<file path="config.mk">
export PLATFORM = asap7
export DESIGN_NAME = uart_tx_cfg
export DESIGN_NICKNAME = d
export VERILOG_FILES = /design/src/rtl/uart_pkg.sv /design/src/rtl/uart_baud_cnt.sv /design/src/rtl/uart_tx_cfg.sv
export SDC_FILE = /design/constraint.sdc
export NUM_CORES = 1
export LEC_CHECK = 0
export BUFFER_PORTS_ARGS = -buffer_cell BUFx2_ASAP7_75t_R
export CAP_MARGIN = 20
export CORE_MARGIN = 1
export CORE_UTILIZATION = 40
export CORNER = BC
export CTS_BUF_LIST = BUFx8_ASAP7_75t_R
export DETAILED_ROUTE_END_ITERATION = 16
export GPL_TIMING_DRIVEN = 0
export SYNTH_ARGS = -nofsm -noshare
export SYNTH_HDL_FRONTEND = slang
export SYNTH_SLANG_ARGS = --single-unit
</file>
<file path="constraint.sdc">
# times in ps, capacitances in fF
create_clock -name clk -period 200 [get_ports clk]
set_input_delay 20 -clock clk [delete_from_list [all_inputs] [get_ports clk]]
set_output_delay 20 -clock clk [all_outputs]
set_load 5 [all_outputs]
</file>
<file path="src/rtl/uart_pkg.sv">
// rtl/uart_pkg.sv - parity modes, tx state encoding and width helper shared by the UART blocks
package uart_pkg;

    localparam int PAR_NONE = 0;
    localparam int PAR_ODD  = 1;
    localparam int PAR_EVEN = 2;

    typedef enum logic [2:0] {
        ST_IDLE   = 3'd0,
        ST_START  = 3'd1,
        ST_DATA   = 3'd2,
        ST_PARITY = 3'd3,
        ST_STOP   = 3'd4
    } tx_state_t;

    // Never returns less than 1 so a counter for a count of 1 still has a bit.
    function automatic int clog2(input int value);
        int w;
        w = 1;
        for (int i = 1; i < 31; i++) begin
            if ((1 << i) < value) begin
                w = i + 1;
            end
        end
        return w;
    endfunction

endpackage

</file>
<file path="src/rtl/uart_baud_cnt.sv">
// rtl/uart_baud_cnt.sv - bit-period counter; bit_end marks the last clk of each bit period
module uart_baud_cnt
    import uart_pkg::*;
#(
    parameter int CLKS_PER_BIT = 868
) (
    input  logic clk,
    input  logic areset_n,
    input  logic clear,
    input  logic run,
    output logic bit_end
);

    localparam int                CNT_W = clog2(CLKS_PER_BIT);
    localparam logic [CNT_W-1:0] LAST  = CNT_W'(CLKS_PER_BIT - 1);

    logic [CNT_W-1:0] r_cnt;

    assign bit_end = run && (r_cnt == LAST);

    // Held at zero while stopped so the first bit after a start is full length.
    always_ff @(posedge clk or negedge areset_n) begin
        if (!areset_n) begin
            r_cnt <= '0;
        end else if (clear || !run || bit_end) begin
            r_cnt <= '0;
        end else begin
            r_cnt <= r_cnt + 1'b1;
        end
    end

endmodule

</file>
<file path="src/rtl/uart_tx_cfg.sv">
// rtl/uart_tx_cfg.sv - configurable UART transmitter with valid/ready intake and sync abort
module uart_tx_cfg
    import uart_pkg::*;
#(
    parameter int CLKS_PER_BIT = 868,
    parameter int DATA_BITS    = 8,
    parameter int PARITY       = 0,
    parameter int STOP_BITS    = 1
) (
    input  logic                 clk,
    input  logic                 areset_n,
    input  logic                 clr,
    input  logic [DATA_BITS-1:0] s_data,
    input  logic                 s_valid,
    output logic                 s_ready,
    output logic                 tx,
    output logic                 busy,
    output logic                 done
);

    localparam int               BIT_W     = clog2(DATA_BITS);
    localparam logic [BIT_W-1:0] LAST_BIT  = BIT_W'(DATA_BITS - 1);
    localparam logic             LAST_STOP = 1'(STOP_BITS - 1);

    tx_state_t            r_state;
    logic [DATA_BITS-1:0] r_shift;
    logic                 r_parity;
    logic [BIT_W-1:0]     r_bit_cnt;
    logic                 r_stop_cnt;
    logic                 r_tx;
    logic                 r_busy;
    logic                 r_done;

    logic w_accept;
    logic w_bit_end;
    logic w_run;

    assign s_ready  = (r_state == ST_IDLE) && !clr;
    assign w_accept = s_valid && s_ready;
    assign w_run    = (r_state != ST_IDLE);

    assign tx   = r_tx;
    assign busy = r_busy;
    assign done = r_done;

    uart_baud_cnt #(
        .CLKS_PER_BIT(CLKS_PER_BIT)
    ) u_baud_cnt (
        .clk     (clk),
        .areset_n(areset_n),
        .clear   (clr || w_accept),
        .run     (w_run),
        .bit_end (w_bit_end)
    );

    always_ff @(posedge clk or negedge areset_n) begin
        if (!areset_n) begin
            r_state    <= ST_IDLE;
            r_shift    <= '0;
            r_parity   <= 1'b0;
            r_bit_cnt  <= '0;
            r_stop_cnt <= 1'b0;
            r_tx       <= 1'b1;
            r_busy     <= 1'b0;
            r_done     <= 1'b0;
        end else if (clr) begin
            r_state    <= ST_IDLE;
            r_shift    <= '0;
            r_parity   <= 1'b0;
            r_bit_cnt  <= '0;
            r_stop_cnt <= 1'b0;
            r_tx       <= 1'b1;
            r_busy     <= 1'b0;
            r_done     <= 1'b0;
        end else begin
            r_done <= 1'b0;
            case (r_state)
                ST_IDLE: begin
                    if (w_accept) begin
                        r_shift    <= s_data;
                        r_parity   <= (PARITY == PAR_ODD) ? ~^s_data : ^s_data;
                        r_bit_cnt  <= '0;
                        r_stop_cnt <= 1'b0;
                        r_tx       <= 1'b0;
                        r_busy     <= 1'b1;
                        r_state    <= ST_START;
                    end
                end
                ST_START: begin
                    if (w_bit_end) begin
                        r_tx      <= r_shift[0];
                        r_bit_cnt <= '0;
                        r_state   <= ST_DATA;
                    end
                end
                ST_DATA: begin
                    if (w_bit_end) begin
                        // r_shift[1] is the bit that becomes the LSB after this shift.
                        if (r_bit_cnt != LAST_BIT) begin
                            r_shift   <= r_shift >> 1;
                            r_tx      <= r_shift[1];
                            r_bit_cnt <= r_bit_cnt + 1'b1;
                        end else if (PARITY != PAR_NONE) begin
                            r_tx    <= r_parity;
                            r_state <= ST_PARITY;
                        end else begin
                            r_tx       <= 1'b1;
                            r_stop_cnt <= 1'b0;
                            r_state    <= ST_STOP;
                        end
                    end
                end
                ST_PARITY: begin
                    if (w_bit_end) begin
                        r_tx       <= 1'b1;
                        r_stop_cnt <= 1'b0;
                        r_state    <= ST_STOP;
                    end
                end
                ST_STOP: begin
                    if (w_bit_end) begin
                        if (r_stop_cnt != LAST_STOP) begin
                            r_stop_cnt <= 1'b1;
                        end else begin
                            r_stop_cnt <= 1'b0;
                            r_busy     <= 1'b0;
                            r_done     <= 1'b1;
                            r_state    <= ST_IDLE;
                        end
                    end
                end
                default: begin
                    r_tx    <= 1'b1;
                    r_busy  <= 1'b0;
                    r_state <= ST_IDLE;
                end
            endcase
        end
    end

endmodule

</file>
Word-level counts from Yosys, hierarchy flattened
Index checks and enable logic that the tools add are counted.

operators by class
  muxes and demuxes = 44
  equality and inequality tests = 16
  reductions and logical operators = 20
  add/subtract/negate cells = 2

operators with widths
  cell                                                                   number
  3-bit 2-to-1 mux                                                       13
  8-bit 2-to-1 mux                                                       4
  1-bit 2-to-1 mux                                                       20
  8-bit one-hot mux with 2 select lines                                  1
  3-bit != test, second input constant                                   5
  3-bit one-hot mux with 5 select lines                                  1
  3-bit by 2-bit != test with 1-bit output, second input constant        4
  10-bit by 1-bit adder with 10-bit output, second input constant        1
  10-bit equality test, second input constant                            1
  10-bit 2-to-1 mux                                                      1
  5-bit AND reduction                                                    2
  3-bit one-hot mux with 3 select lines                                  1
  4-bit AND reduction                                                    2
  7-bit AND reduction                                                    1
  3-bit by 2-bit equality test with 1-bit output, second input constant  2
  6-bit AND reduction                                                    1
  3-bit nonzero test                                                     2
  1-bit one-hot mux with 5 select lines                                  1
  5-bit nonzero test                                                     1
  1-bit one-hot mux with 4 select lines                                  1
  4-bit nonzero test                                                     1
  3-bit by 1-bit adder with 3-bit output, second input constant          1
  3-bit by 1-bit equality test with 1-bit output, second input constant  1
  3-bit equality test, second input constant                             1
  other kinds (8)                                                        13

storage, ports and cells
  output and inout bits = 4
  flip-flop bits (word level) = 28
  input port bits = 12

Depth between registers and ports, before layout
  depth in word-level cells = 7
  gate-level depth with buffers = 7

Modules after synthesis
Synthesis repeated with hierarchy kept, for this count alone.

second synthesis, totals
  cell total of the unflattened synthesis = 172
  area, all modules = 23.911 µm²

modules (own cells, without submodules)
  module         area an instance (µm²)  cells an instance  instances  sequential area each (µm²)
  uart_tx_cfg    16.621                  125                1          6.444
  uart_baud_cnt  7.290                   47                 1          3.791

Worst setup path after synthesis
Ideal clock, no wire load.

  kind = register -> register
  from = reg u_baud_cnt.r_cnt[0]
  to = reg u_baud_cnt.r_cnt[9]
  required time = 185.4 ps
  library setup time = 14.6 ps
  period minus slack after synthesis = 202.9 ps
  stages on the path, launching flop included = 6
  data arrival time = 188.4 ps
  slack = -2.9 ps
  path through = DFFASRHQNx1 > OR5x1 > OR3x2 > OR3x1 > XOR2x2 > AND2x4

on the way
  word-level cells in the longest chain between the ends = 4
  elaborated cells on any way between the ends = 5

RTL lines
  item                                                                              RTL line             source
  from (decl)                                                                       uart_baud_cnt.sv:17  logic [CNT_W-1:0] r_cnt;
  from (signal assigned)                                                            uart_baud_cnt.sv:28  r_cnt <= r_cnt + 1'b1;
  branches (longest 3 deep; another with 10-bit by 1-bit adder with 10-bit output)  --
  10-bit 2-to-1 mux (*)                                                             uart_baud_cnt.sv:25  end else if (clear || !run || bit_end) begin

Every way passes the cells marked *.
A chain may end at the register's enable or synchronous reset.

Worst setup path after layout
Ends and elaborated chain as after synthesis.

==> flow_summary.ini <==
[outcome]
status = complete, no violations

[critical_path]
endpoint_kind = flop
critPathMaxFanout = 4
slowest_delay_ps = 47
start_kind = flop
worst_path_max_delay_cell = DFFASRHQNx1
path_class = reg2reg
arrival_ps = 218
path_cells = OR5x1 > OR3x2 > OR3x1 > XOR2x2 > AND2x4
required_ps = 224

[global_routing]
grt_usage_pct = 5.87
grt_pass1_vias = 1655
grt_max_degree = 28
grt_pass1_wl_um = 742
overflow = 0

[placement]
dp_hpwl_um = 299
placed_area_um2 = 27.6
dp_cells = 267
port_buffers = 15
gp_congestion = 0.512
dp_slack_ps = -6.67

[die]
core_area_um2 = 58.0
rows = 28
die_h_um = 9.70
dieWidth_um = 9.70
io_pins = 16
start_util_pct = 40.9
dieArea_um2 = 94.1

[finish]
fin_area_um2 = 29.1
final_core_util_pct = 50.2
final_nets = 238
antenna_cells = 0
layout-drive-gt1-share_pct = 28.4
layout.cells.non_filler = 281
syn2layout_area_growth_pct = 22.7

[timing]
rsz0062_at_grt = false
slew-limit-headroom_pct = 70.0
tightestPinTransition_ps = 96.1
slew_viol_final = 0
setup_viol = 0
period_needed_ps = 194
fin_ws_ps = 5.78
skew_ps = 1.58
max_freq_mhz = 5150
finalCritPeriodShare_pct = 97.1
hold_viol = 0

[power_and_ir_drop]
p_leak_uw = 0.0147
p_sw_uw = 223
clkPwrFrac_pct = 23.5
ir_drop_v = 0.00467
power.total_uw = 577
combinationalPowerShare_pct = 44.2
power.internal_uw = 354
swShare_pct = 38.6
powerDensity_mw_per_mm2 = 19800
pwr-share-seq_pct = 32.4

[routing]
wl_m2_um = 181
dr_wl_m3_um = 205
drc_errors = 0
drt-total-wl_um = 423
via_per_inst = 6.16
first_pass_iters = 4
drtIter0Drc = 47
topRoutingLayerUsed = M5
num_vias = 1731
wl_per_cell_um = 1.51
antenna_left = 0
dr_wl_m4_um = 23

[yosys]
synth_most_common_cell = DFFASRHQNx1
synth_top_area_cell = DFFASRHQNx1
ys_seq_area_share_pct = 43.1
synth_top_area_share_pct = 43.1
ys_warn_count = 1
synth_async_sr_flop_share_pct = 100
synth_common_cells = 27 x DFFASRHQNx1, 23 x AO21x1, 19 x NAND2x1
synth_area_leaders = DFFASRHQNx1 43%, AO21x1 8.5%, NAND2x1 7.0%
synth_cells = 170
synth_area_um2 = 23.7
yosysUniqueCellTypes = 34
avgSynthCellArea_um2 = 0.140
yosys_most_used_dff = DFFASRHQNx1
ys_ff_latch = 27

[hold_path]
hp-class = in2reg

[cts]
cts.clk_slew.worst_paths_ps = 15
cts_buffers = 3
cts.path.max_buffers = 2
htreeDepth = 1
cts_root_buf = BUFx8
cts_sinks = 27
clock_latency_ps = 35
cts_tree = done

[job]
drv_cap = 0
-- routing by layer --
| layer | GRT usage [%] | vias to the layer above |
|---|---|---|
| M4 | 1.14 | 12 |
| M1 | - | 674 |
| M6 | 0 | 0 |
| M5 | 1.85 | 0 |
| M3 | 11.4 | 73 |
| M7 | 0 | - |
| M2 | 14.3 | 972 |
-- area by class of cell --
type | instances | area (um2)
Inverter | 14 | 0.627
Tie cell | 27 | 1.18
Buffer | 7 | 0.671
Sequential cell | 27 | 10.2
Multi-Input combinational cell | 121 | 12.2
Timing Repair Buffer | 25 | 2.01
Clock inverter | 1 | 0.0583
Tap cell | 56 | 1.63
Clock buffer | 3 | 0.525
Fill cell | 346 | 28.9
-- critical path, delay by kind of cell, from the launching register on --
| family | cells | cell delay, ps |
|---|---|---|
| XOR/XNOR | 1 | 26 |
| flip-flops | 1 | 47 |
| AND/OR/NAND/NOR | 4 | 108 |
-- cells in the final DEF, fill, tap and decap left out, types with 4 or more instances in the layout --
cell type    count
OR3x1            8
AO21x1          23
AND4x1           6
AND2x2           4
OR4x1            4
BUFx2           18
INVx1           13
AND3x1          11
OR2x2            9
TIEHIx1         27
OAI21x1          9
DFFASRHQNx1     27
BUFx3           11
NAND2x1         19
-- repair_timing --
| item | 4_1_cts | 5_1_grt |
|---|---|---|
| setup buffers | 7 | 2 |
| gates resized for setup | 0 | 1 |
| setup endpoints to repair | 2 | 2 |
| hold buffers | 1 | 0 |
| pin swaps | 1 | 1 |
| endpoints found under the hold margin | 3 | 0 |
| gates cloned | 0 | 0 |
-- path summary, 6_finish.rpt --
kind                       cells past startpoint                  end  slack (ps)           startpoint
setup / recovery                               5  u_baud_cnt.r_cnt[9]           6  u_baud_cnt.r_cnt[0]
hold / removal                                 3           r_shift[7]           7            s_data[7]
setup reg to reg                               5  u_baud_cnt.r_cnt[9]           6  u_baud_cnt.r_cnt[0]
hold reg to reg                                1         r_bit_cnt[2]          41         r_bit_cnt[2]
max in group asynchronous                      2                   tx         153             areset_n
min in group asynchronous                      2                 done           7             areset_n
-- registers in the layout (all words and copies together) (netlist names) --
| signal | flops |
|---|---|
| done | 1 |
| r_bit_cnt | 3 |
| busy | 1 |
| r_state | 3 |
| u_baud_cnt.r_cnt | 10 |
| tx | 1 |
| r_shift | 8 |
-- metrics by stage --
step	hold WS, ps	TNS [ps]
2_1_floorplan	-5.79	0
3_5_place_dp	37.9	-7.46
5_1_grt	5.99	0
3_3_place_gp	37.7	-8.51
6_report	6.67	0
4_1_cts	6.33	0
-- power by group through the flow --
stage	sequential (uW)	combinational, uW	clock [uW]
detailed placement	193	238	0
global placement	193	238	0
global route	188	268	143
floorplan	191	203	0
CTS	187	256	138
finish	187	255	135
-- cell families (layout without fill, tap and decap cells) --
| family | after synthesis | in the layout | synth area share (%) |
|---|---|---|---|
| buf+inv | 21 | 50 | 5.35 |
| compound gates | 45 | 45 | 20.1 |
| flops | 27 | 27 | 43.1 |
| simple gates | 73 | 73 | 29.2 |
| other cells | 1 | 27 | 0.184 |
| xor+xnor | 3 | 3 | 2.03 |
(Power assumes the default switching activity.)
